===== src/rtl/fetch_unit_if.sv =====
// Instruction-memory fetch bus: request/address from the fetch stage,
// data/valid back from memory.
interface fetch_unit_if #(
    parameter int PC_W = 8
);
    logic            imem_req;
    logic [PC_W-1:0] imem_addr;
    logic [8:0]      imem_rdata;
    logic            imem_valid;

    modport master (
        output imem_req,
        output imem_addr,
        input  imem_rdata,
        input  imem_valid
    );

    modport slave (
        input  imem_req,
        input  imem_addr,
        output imem_rdata,
        output imem_valid
    );
endinterface


===== src/rtl/fetch_unit.sv =====
// Cirno fetch stage: holds the PC, fetches 9-bit instructions, pulses the
// decoder once per instruction and waits for control to resolve the next PC.
module fetch_unit #(
    parameter int              PC_W     = 8,
    parameter logic [PC_W-1:0] RESET_PC = '0,
    parameter int              CNT_W    = 16
) (
    input  logic             clk,
    input  logic             rst_n,
    input  logic             i_start,
    input  logic             i_restart,
    fetch_unit_if.master     imem,
    output logic [8:0]       o_inst,
    output logic [PC_W-1:0]  o_inst_pc,
    output logic             o_decoder_en,
    input  logic             i_resolve,
    input  logic             i_take_abs,
    input  logic [PC_W-1:0]  i_abs_target,
    input  logic             i_take_rel,
    input  logic [5:0]       i_rel_off,
    input  logic             i_done,
    output logic             o_halted,
    output logic [CNT_W-1:0] o_retired
);

    typedef enum logic [2:0] {
        S_IDLE,
        S_FETCH,
        S_ISSUE,
        S_WAIT,
        S_HALT
    } state_t;

    state_t           r_state;
    state_t           w_state_next;
    logic [PC_W-1:0]  r_pc;
    logic [PC_W-1:0]  w_pc_next;
    logic [PC_W-1:0]  w_rel_ext;
    logic [8:0]       r_inst;
    logic [PC_W-1:0]  r_inst_pc;
    logic [CNT_W-1:0] r_retired;
    logic             w_capture;

    always_comb begin
        w_state_next = r_state;
        w_pc_next    = r_pc;
        w_capture    = 1'b0;
        w_rel_ext    = {{(PC_W-6){i_rel_off[5]}}, i_rel_off};

        if (i_restart) begin
            w_state_next = S_IDLE;
            w_pc_next    = RESET_PC;
        end else begin
            case (r_state)
                S_IDLE: begin
                    if (i_start) w_state_next = S_FETCH;
                end
                S_FETCH: begin
                    if (imem.imem_valid) begin
                        w_capture    = 1'b1;
                        w_state_next = S_ISSUE;
                    end
                end
                S_ISSUE: begin
                    w_state_next = S_WAIT;
                end
                S_WAIT: begin
                    // Branch targets are relative to the issued instruction, not the live PC.
                    if (i_resolve) begin
                        if (i_done) begin
                            w_state_next = S_HALT;
                        end else begin
                            w_state_next = S_FETCH;
                            if (i_take_abs)      w_pc_next = i_abs_target;
                            else if (i_take_rel) w_pc_next = r_inst_pc + w_rel_ext;
                            else                 w_pc_next = r_inst_pc + PC_W'(1);
                        end
                    end
                end
                S_HALT: begin
                    w_state_next = S_HALT;
                end
                default: begin
                    w_state_next = S_IDLE;
                end
            endcase
        end
    end

    always_ff @(posedge clk or negedge rst_n) begin
        if (!rst_n) begin
            r_state   <= S_IDLE;
            r_pc      <= RESET_PC;
            r_inst    <= '0;
            r_inst_pc <= RESET_PC;
            r_retired <= '0;
        end else begin
            r_state <= w_state_next;
            r_pc    <= w_pc_next;
            if (w_capture) begin
                r_inst    <= imem.imem_rdata;
                r_inst_pc <= r_pc;
            end
            if (i_restart)               r_retired <= '0;
            else if (r_state == S_ISSUE) r_retired <= r_retired + CNT_W'(1);
        end
    end

    // Every output is a register or a decode of the state register.
    assign imem.imem_req  = (r_state == S_FETCH);
    assign imem.imem_addr = r_pc;
    assign o_decoder_en   = (r_state == S_ISSUE);
    assign o_halted       = (r_state == S_HALT);
    assign o_inst         = r_inst;
    assign o_inst_pc      = r_inst_pc;
    assign o_retired      = r_retired;

endmodule


===== src/flat_wrapper.sv =====
// flat-port wrapper written by rule: the top's interface ports become plain ports
module fetch_unit_flat 
#(
    parameter int              PC_W     = 8,
    parameter logic [PC_W-1:0] RESET_PC = '0,
    parameter int              CNT_W    = 16
)
  (clk, rst_n, i_start, i_restart, o_inst, o_inst_pc, o_decoder_en, i_resolve, i_take_abs, i_abs_target, i_take_rel, i_rel_off, i_done, o_halted, o_retired, imem_imem_req, imem_imem_addr, imem_imem_rdata, imem_imem_valid);
  fetch_unit_if #(.PC_W(PC_W)) imem_i ();
  input  logic clk;
  input  logic rst_n;
  input  logic i_start;
  input  logic i_restart;
  output logic [8:0] o_inst;
  output logic [PC_W-1:0] o_inst_pc;
  output logic o_decoder_en;
  input  logic i_resolve;
  input  logic i_take_abs;
  input  logic [PC_W-1:0] i_abs_target;
  input  logic i_take_rel;
  input  logic [5:0] i_rel_off;
  input  logic i_done;
  output logic o_halted;
  output logic [CNT_W-1:0] o_retired;
  output wire logic [$bits(imem_i.imem_req)-1:0] imem_imem_req;
  output wire logic [$bits(imem_i.imem_addr)-1:0] imem_imem_addr;
  input wire logic [$bits(imem_i.imem_rdata)-1:0] imem_imem_rdata;
  input wire logic [$bits(imem_i.imem_valid)-1:0] imem_imem_valid;
  assign imem_imem_req = imem_i.imem_req;
  assign imem_imem_addr = imem_i.imem_addr;
  assign imem_i.imem_rdata = imem_imem_rdata;
  assign imem_i.imem_valid = imem_imem_valid;
  fetch_unit #(.PC_W(PC_W), .RESET_PC(RESET_PC), .CNT_W(CNT_W)) u_core (.clk(clk), .rst_n(rst_n), .i_start(i_start), .i_restart(i_restart), .imem(imem_i), .o_inst(o_inst), .o_inst_pc(o_inst_pc), .o_decoder_en(o_decoder_en), .i_resolve(i_resolve), .i_take_abs(i_take_abs), .i_abs_target(i_abs_target), .i_take_rel(i_take_rel), .i_rel_off(i_rel_off), .i_done(i_done), .o_halted(o_halted), .o_retired(o_retired));
endmodule

===== config.mk =====
export PLATFORM = asap7
export DESIGN_NAME = fetch_unit_flat
export DESIGN_NICKNAME = d
export VERILOG_FILES = /design/src/rtl/fetch_unit_if.sv /design/src/rtl/fetch_unit.sv /design/src/flat_wrapper.sv
export SDC_FILE = /design/constraint.sdc
export NUM_CORES = 1
export LEC_CHECK = 0
export BUFFER_PORTS_ARGS = -buffer_cell BUFx2_ASAP7_75t_R
export CAP_MARGIN = 20
export CORE_MARGIN = 2
export CORE_UTILIZATION = 56
export CORNER = TC
export CTS_BUF_LIST = BUFx8_ASAP7_75t_R
export DETAILED_ROUTE_END_ITERATION = 10
export PLACE_DENSITY = 0.84
export SKIP_CTS_REPAIR_TIMING = 1
export SLEW_MARGIN = 40
export SYNTH_ARGS = -nofsm -noshare
export SYNTH_HDL_FRONTEND = slang
export SYNTH_SLANG_ARGS = --single-unit

===== constraint.sdc =====
# times in ps, capacitances in fF
create_clock -name clk -period 441 [get_ports clk]
set_input_delay 88.2 -clock clk [delete_from_list [all_inputs] [get_ports clk]]
set_output_delay 88.2 -clock clk [all_outputs]
set_load 3 [all_outputs]

==> qor.yml, run 1 <==
grt_max_degree: 23
clkTransAtPathRegs_ps: 16
num_rows: 29
synth_fa_ha_area_share_pct: 0.879
nets: 438
areaGrowthSynthToFinish_pct: 27.1
worst_slew_pin_slew_ps: 79.0
numCtsBuffers: 5
wl_um: 873
p_leak_nw: 36.0
netlist_instances: 283
post_synth_and_or_nand_nor_area_fraction_pct: 23.2
synthXorXnorAreaFrac_pct: 6.30
synthArstFlopShare_pct: 100
final-hold-violation-count: 0
synth_compound_area_share_pct: 18.2
route.vias.total: 2934
syn-cell-area_um2: 38.2
drt_pre_antenna_iters: 4
fp.dieH_um: 12.3
cts.path.max_buffers: 2
yosysWarnings: 1
place.gp.congestion: 0.548
arrival_ps: 405
h-tree-depth: 2
slowest_delay_ps: 74
fin_crit_sh_pct: 84.7
hold_class: "primary input to asynchronous set/reset pin"
ant_nets: 0
placed_cell_area_um2: 47.3
hpwl_um: 714
endpoint_kind: "register"
cts.sinks: 44
fillCellCount: 360
netlist_top_cells_area: "DFFASRHQNx1 44%, INVx1 6.2%, XNOR2x2 5.9%, AND2x2 5.3%, NAND2x1 5.0%"
crit_path_start_kind: "register"
tns_ps: 0
cap_violations: 0
synth_top_area_share_pct: 43.7
drc_errors: 0
critPathMaxFanout: 5
num_io_pins: 76
grt_overflow_total: 0
start_util_pct: 59.8
dieWidth_um: 12.3
crit_type: "register to register"
max_slew_margin_pct: 75.3
n_antenna_cell: 0
outcome: "finished clean"
port_buffers: 75
synth_top_cell_by_area: "DFFASRHQNx1"
vdd_drop_max_mv: 2.53
p_per_area_nw_per_um2: 9480
fmax_ghz: 2.68
clk_latency_ps: 49
pre_cts_slack_ps: 65.8
synth_seq_area_share_pct: 43.7
synth_cell_type_count: 31
core_area_um2: 63.8
synth_comb_area_leader: "simple AND/OR/NAND/NOR gates"
grt_setup_unrepaired: "false"
avgRoutedWirePerCell_um: 1.88
worst_slack_ps: 67.5
synth-seq-cells: 44
fin_crit_ps: 373
cts_tree: "built"
die_area_um2: 150
stdcell_area_um2: 48.5
placedCellCount: 456
finalClockSkew_ps: 2.60
dr.first_iter.drc_count: 75
setup_viol: 0
grt_pass1_vias: 2816
avgSynthCellArea_um2: 0.135
ys.flop_type: "DFFASRHQNx1"
viasPerCell: 6.32
grt_pass1_wl_um: 1400
track_usage_pct: 7.12
path_common_cell: "OR4x1"
cts_root_buf: "BUFx8"
power_mw: 0.460
stdcell_count: 464
path_cells: "OR3x1 -> OR4x1 -> OR4x1 -> OR4x1 -> NOR3x1 -> XNOR2x2 -> AND2x4"
drive_gt1_share_pct: 38.2
required_ps: 473
slew_violations: 0
worst_path_max_delay_cell: "DFFASRHQNx1"
cells by family (layout without fill, tap and decap cells):
logic type	Yosys count	in the layout
simple gates	97	97
compound gates	62	62
buf+inv	62	142
flops	44	44
xor+xnor	15	15
fa+ha+maj	2	2
other cells	1	44
synth_stat cells, types with 7 or more instances:
master       number
AND2x2           23
NAND2x1          22
AO21x1           20
AO32x1            7
DFFASRHQNx1      44
BUFx2             7
OR4x1             7
INVx1            54
XNOR2x2          14
OA21x2           14
AND3x1           19
OR3x1            10
sequential cells by signal, summed over array words and instances, names as in the netlist:
register and cells:
u_core.o_retired 16, u_core.o_inst 9, u_core.o_inst_pc 8, u_core.imem.imem_addr 8, u_core.r_state 3
where the power goes:
group          total [mW]  switching, mW  leakage [nW]  internal, mW
combinational       0.229          0.118          27.7         0.111
sequential          0.143         0.0201          6.76         0.123
clock              0.0877         0.0399          1.56        0.0478
total               0.460          0.178          36.0         0.282
cells in the final DEF, fill, tap and decap left out, types with 4 or more instances in the layout:
master	synthesis	routed
NOR2x1	5	5
TIEHIx1	1	44
AO32x1	7	7
INVx1	54	55
OR2x2	5	5
BUFx8	0	6
OAI21x1	5	5
OR3x1	10	10
OR4x1	7	7
OA211x2	4	4
AND3x1	19	19
BUFx2	7	75
NAND2x1	22	22
AND2x2	23	23
AO21x1	20	20
DFFASRHQNx1	44	44
XNOR2x2	14	14
OA21x2	14	14
cell type report:
| class | instances | area [um^2] | share of cell area, % |
|---|---|---|---|
| Tap cell | 58 | 1.69 | 3.49 |
| Multi-Input combinational cell | 176 | 18.5 | 38.2 |
| Inverter | 55 | 2.42 | 4.99 |
| Sequential cell | 44 | 16.7 | 34.4 |
| Tie cell | 44 | 1.92 | 3.97 |
| Timing Repair Buffer | 79 | 6.08 | 12.5 |
| Clock inverter | 2 | 0.131 | 0.271 |
| Clock buffer | 6 | 1.05 | 2.17 |
worst max-delay path: cells and delay by family (launching register included):
family        cells  cell delay, ps
xor+xnor          1              30
flops             1              74
simple gates      6             251
final timing paths:
path,startpoint,end,slack (ps),cells past startpoint
max,u_core.o_retired[1],u_core.o_retired[15],68,7
min,rst_n,u_core.o_retired[2],41,1
max reg2reg,u_core.o_retired[1],u_core.o_retired[15],68,7
min reg2reg,u_core.imem.imem_addr[6],u_core.o_inst_pc[6],69,2
max in group asynchronous,rst_n,u_core.o_inst_pc[7],336,2
min in group clk,i_restart,u_core.o_retired[1],63,2
layer usage:
metal	up-vias	track usage [%]	routed length, um
M1	1128	-	-
M2	1564	15.0	312
M3	195	14.3	406
M4	47	2.71	102
M5	0	2.64	51
M6	0	0	0
M7	-	0	0
metrics by stage:
stage / hold WS (ps) / util (%)
2_1_floorplan: 67.0 / -
3_3_place_gp: 69.5 / 73.4
3_5_place_dp: 69.5 / 74.1
4_1_cts: 42.2 / 75.9
5_1_grt: 40.7 / 75.9
6_report: 40.7 / 75.9
No activity file was read; power rests on OpenSTA's default activity.
==> run 2: changes to the inputs <==
Settings changed: CORE_UTILIZATION 56 to 50, PLACE_DENSITY 0.84 to 0.79.
Clock period 441 ps to 325 ps, I/O delays scaled along.
==> run 2 against run 1 <==
Net effect:
- global-route usage is 0.56 points lower
- first-iteration DRC count decreased by 33%
- largest power group unchanged
- critical path depth unchanged
- die area rose by 8.0%
- maximum frequency is 17% higher
- flip-flop and latch count unchanged
- power grew 37%
==> qor.yml, run 2 (synthesis gave the netlist of run 1 again) <==
outcome: "finished clean"
ant_nets: 0  # unchanged
final-hold-violation-count: 0  # unchanged
vdd_drop_max_mv: 4.16  # +64%
dr.first_iter.drc_count: 50  # -33%
placed_cell_area_um2: 48.8  # +3.2%
cts_tree: "built"
grt_setup_unrepaired: "true"
start_util_pct: 52.8  # -7.0 points
setup_viol: 0  # unchanged
p_per_area_nw_per_um2: 12600  # +32%
grt_overflow_total: 0  # unchanged
final_core_util_pct: 69.3  # -6.6 points
dieWidth_um: 12.7  # +3.9%
fmax_ghz: 3.14  # +17%
fin_crit_sh_pct: 98.1  # +13 points
areaGrowthSynthToFinish_pct: 31.4
track_usage_pct: 6.56  # -0.56 points
drt_pre_antenna_iters: 3  # -1
die_area_um2: 162  # +8.0%
num_io_pins: 76  # unchanged
slew_violations: 0  # unchanged
tns_ps: 0  # unchanged
stdcell_area_um2: 50.1  # +3.4%
nets: 457  # +4.3%
required_ps: 356  # -117 ps
drive_gt1_share_pct: 40.8  # +2.6 points
clk_latency_ps: 48  # about the same
drc_errors: 0  # unchanged
max_slew_margin_pct: 75.0  # -0.28 points
fillCellCount: 407  # +13%
endpoint_kind: "register"
hold_class: "primary input to asynchronous set/reset pin"
grt_pass1_vias: 2789  # -0.96%
port_buffers: 75  # unchanged
fin_hold_ws_ps: 15.2  # -25.5 ps
cts.sinks: 44  # unchanged
viasPerCell: 6.14  # -2.9%
critPathMaxFanout: 4  # -1
n_antenna_cell: 0  # unchanged
grt_pass1_wl_um: 1400  # +0.36%
clkTransAtPathRegs_ps: 16  # about the same
largest_register_ffs: 16  # unchanged
cts_root_buf: "BUFx8"
hpwl_um: 715  # +0.18%
num_rows: 31  # +6.9%
fin_crit_ps: 319  # -54.6 ps
stdcell_count: 486  # +4.7%
p_leak_nw: 39.1  # +8.6%
h-tree-depth: 2  # unchanged
crit_path_start_kind: "register"
numCtsBuffers: 5  # unchanged
worst_slew_pin_slew_ps: 79.9  # +0.886 ps
wl_um: 880  # +0.80%
finalClockSkew_ps: 2.51  # -0.0905 ps
final_cell_mix: "75 x BUFx2, 55 x INVx1, 44 x DFFASRHQNx1, 44 x TIEHIx1, 23 x AND2x2"
placedCellCount: 475  # +4.2%
arrival_ps: 350  # -55 ps
place.gp.congestion: 0.560  # +2.2%
core_area_um2: 72.3  # +13%
final_common_cell: "BUFx2"
avgRoutedWirePerCell_um: 1.81  # -3.8%
route.vias.total: 2983  # +1.7%
cts.path.max_buffers: 2  # unchanged
crit_type: "register to register"
grt_max_degree: 23  # unchanged
cap_violations: 0  # unchanged
fp.dieH_um: 12.7  # +3.9%
## run 2: cell count changes in the layout (fill, tap and decap cells not counted)
cell	before	now
BUFx3	2	20
INVx4	1	0
INVx2	1	2
BUFx12	1	2
BUFx8	6	5
BUFx10	1	0
BUFx6f	0	1
## run 2: path summary, 6_finish.rpt
kind	slack [ps]	to	start	cells past startpoint
worst max-delay path	6	u_core.o_retired[14]	u_core.o_retired[1]	7
worst min-delay path	15	u_core.o_retired[2]	rst_n	1
worst max register to register	6	u_core.o_retired[14]	u_core.o_retired[1]	7
worst min register to register	67	u_core.o_inst_pc[6]	u_core.imem.imem_addr[6]	2
max in group asynchronous	247	u_core.o_inst_pc[3]	rst_n	2
min in group clk	41	u_core.o_retired[1]	i_restart	2
## run 2: metrics by stage
step	total power, mW	setup WS (ps)
3_5_place_dp	0.523	-13.3
3_3_place_gp	0.517	-7.21
5_1_grt	0.653	-1.27
6_report	0.629	6.11
4_1_cts	0.627	1.20
2_1_floorplan	0.436	-18.8
## run 2: final cells by class
cell class	instances	area (um^2)	area share [%]
flip-flops and latches	44	16.7	33.3
multi-input cells	176	18.5	36.9
clock inverters	2	0.102	0.204
tie cells	44	1.92	3.84
clock buffers	5	0.875	1.74
inverters	55	2.42	4.83
repair buffers	98	7.83	15.6
well taps	62	1.81	3.61
## run 2: metal layers
layer | GRT usage (%) | vias up | routed length [um]
M1 | - | 1165 | -
M2 | 14.4 | 1602 | 324
M3 | 12.6 | 169 | 415
M4 | 2.62 | 47 | 89
M5 | 2.51 | 0 | 50
M6 | 0 | 0 | 0
M7 | 0 | - | 0
## run 2: where the power goes
| group | internal [mW] | switching [mW] | total (mW) |
|---|---|---|---|
| logic | 0.165 | 0.170 | 0.335 |
| clock network | 0.0539 | 0.0509 | 0.105 |
| registers | 0.167 | 0.0219 | 0.189 |
| total | 0.386 | 0.243 | 0.629 |
## run 2: worst max-delay path: stages, from the launching register on
cell and delay, ps:
DFFASRHQNx1 61, OR3x1 36, OR4x1 43, OR4x1 44
OR4x1 50, OA21x2 30, OR3x1 29, INVx2 8
==> run 3: changes to the inputs <==
Settings changed: GPL_TIMING_DRIVEN set to 0.
==> run 3 against run 2 <==
Net effect:
- the run now ends with negative setup slack unresolved
- maximum frequency down 4.0%
- sequential power about the same
- wire length decreased by 0.34%
- critical path depth stayed put
- highest routed layer unchanged
- final cell count is the same
- via count rose by 0.20%
==> qor.yml, run 3 (synthesis gave the netlist of run 1 again) <==
grt_pass1_vias: 2737  # -1.9%
power_frac_clock_pct: 17.0  # +0.4 points
place.gp.congestion: 0.565  # +0.93%
ant_nets: 0  # unchanged
tns_ps: -13.4  # -13.4 ps
placedCellCount: 463  # -2.5%
viasPerCell: 6.15  # +0.20%
drc_errors: 0  # unchanged
path_common_cell: "OR4x1"
fin_crit_ps: 332  # +13.4 ps
fmax_ghz: 3.01  # -4.0%
cts_root_buf: "BUFx8"
fillCellCount: 417  # +2.5%
start_util_pct: 52.8  # unchanged
num_io_pins: 76  # unchanged
p_sw_share_pct: 38.8  # +0.23 points
endpoint_kind: "register"
cts.sinks: 44  # unchanged
drt_pre_antenna_iters: 4  # +1
h-tree-depth: 2  # unchanged
final_common_cell: "BUFx2"
combPwrFrac_pct: 52.4  # -0.9 points
p_sw_mw: 0.241  # -0.70%
fin_hold_ws_ps: 13.2  # -2.08 ps
route.vias.total: 2989  # +0.20%
final_cell_mix: "81 x BUFx2, 54 x INVx1, 44 x DFFASRHQNx1, 44 x TIEHIx1, 23 x AND2x2"
arrival_ps: 375  # +25 ps
avgRoutedWirePerCell_um: 1.80  # -0.34%
slew_violations: 0  # unchanged
areaGrowthSynthToFinish_pct: 31.1
path_cells: "OR3x1 -> OR4x1 -> OR4x1 -> OR4x1 -> NOR3x1 -> XNOR2x2 -> AND2x4"
placed_cell_area_um2: 47.3  # -3.0%
core_area_um2: 72.3  # unchanged
largest_register_ffs: 16  # unchanged
required_ps: 368  # +12 ps
num_rows: 31  # unchanged
nets: 457  # unchanged
dr.first_iter.drc_count: 127  # +150%
p_leak_nw: 38.9  # -0.37%
internal_power_mw: 0.380  # -1.7%
outcome: "finished, violations left"
final-hold-violation-count: 0  # unchanged
p_per_area_nw_per_um2: 12400  # -1.1%
numCtsBuffers: 5  # unchanged
crit_buf_inv: 0  # -1
fp.dieH_um: 12.7  # unchanged
wl_um: 877  # -0.34%
pwr-share-seq_pct: 30.7  # +0.6 points
cpLargestDelayFamily: "simple AND/OR/NAND/NOR gates"
crit_path_start_kind: "register"
vdd_drop_max_mv: 4.13  # -0.52%
grt_pass1_wl_um: 1380  # -1.5%
cts_tree: "built"
drive_gt1_share_pct: 41.3  # +0.47 points
clk_latency_ps: 48  # about the same
cap_violations: 0  # unchanged
dieWidth_um: 12.7  # unchanged
crit_type: "register to register"
critPathMaxFanout: 4  # unchanged
stdcell_count: 486  # unchanged
violations: "negative setup slack"
worst_path_max_delay_cell: "DFFASRHQNx1"
slowest_delay_ps: 67  # +6 ps
grt_setup_unrepaired: "true"
worst_slew_pin_slew_ps: 78.3  # -1.60 ps
setup_viol: 2  # +2
grt_max_degree: 45  # +96%
hpwl_um: 678  # -5.2%
worst_slack_ps: -7.28  # -13.4 ps
die_area_um2: 162  # unchanged
stdcell_area_um2: 50.0  # -0.23%
port_buffers: 75  # unchanged
track_usage_pct: 6.40  # -0.16 points
cts.path.max_buffers: 2  # unchanged
fin_crit_sh_pct: 102  # +4.1 points
finalClockSkew_ps: 2.62  # +0.114 ps
hold_class: "primary input to asynchronous set/reset pin"
grt_overflow_total: 0  # unchanged
clkTransAtPathRegs_ps: 16  # about the same
max_slew_margin_pct: 75.5  # +0.50 points
n_antenna_cell: 0  # unchanged
run 3: cell count changes in the layout (fill, tap and decap cells not counted):
cell,change
INVx1,-1
BUFx2,+6
BUFx3,-5
INVx2,+1
AO22x2,+1
AO22x1,-1
BUFx6f,-1
run 3: worst register-to-register path, stage delays in order (launching register included):
cell	delay [ps]
DFFASRHQNx1	67
OR3x1	38
OR4x1	43
OR4x1	48
OR4x1	53
NOR3x1	22
XNOR2x2	40
AND2x4	18
run 3: area by class of cell:
cell class,count,area (um^2),share of cell area (%)
multi-input cells,176,18.5,37.0
clock buffers,5,0.875,1.75
plain buffers,7,0.525,1.05
flip-flops and latches,44,16.7,33.3
inverters,55,2.43,4.87
repair buffers,91,7.16,14.3
well taps,62,1.81,3.61
tie cells,44,1.92,3.85
clock inverters,2,0.102,0.204
run 3: per-stage QoR:
step                worst slack [ps]  utilization, %  total power, mW
floorplan                      -18.8               -            0.436
global placement               -39.6            65.4            0.506
detailed placement             -44.7            65.4            0.509
CTS                            -40.0            66.8            0.613
global route                   -17.0            69.2            0.646
finish                         -7.28            69.2            0.621
run 3: final timing paths:
path | endpoint | slack (ps) | startpoint | cells past startpoint
max | u_core.o_retired[15] | -7 | u_core.o_retired[0] | 7
min in group clk | u_core.o_retired[1] | 39 | i_restart | 2
min | u_core.o_retired[1] | 13 | rst_n | 1
max in group asynchronous | u_core.o_retired[13] | 253 | rst_n | 2
max reg2reg | u_core.o_retired[15] | -7 | u_core.o_retired[0] | 7
min reg2reg | u_core.o_inst_pc[7] | 68 | u_core.imem.imem_addr[7] | 2
run 3: metal layers:
metal	track usage, %	vias up	routed length [um]
M4	2.84	47	95
M2	13.8	1584	322
M5	1.91	0	36
M6	0	0	0
M3	12.6	193	422
M7	0	-	0
M1	-	1165	-
run 3: power by group through the flow:
stage                     clock network (mW)  logic [mW]  registers (mW)
after global routing                   0.111       0.342           0.193
after global placement                     0       0.312           0.194
after detailed placement                   0       0.315           0.194
after floorplan                            0       0.245           0.191
final                                  0.105       0.325           0.191
after CTS                              0.106       0.316           0.191
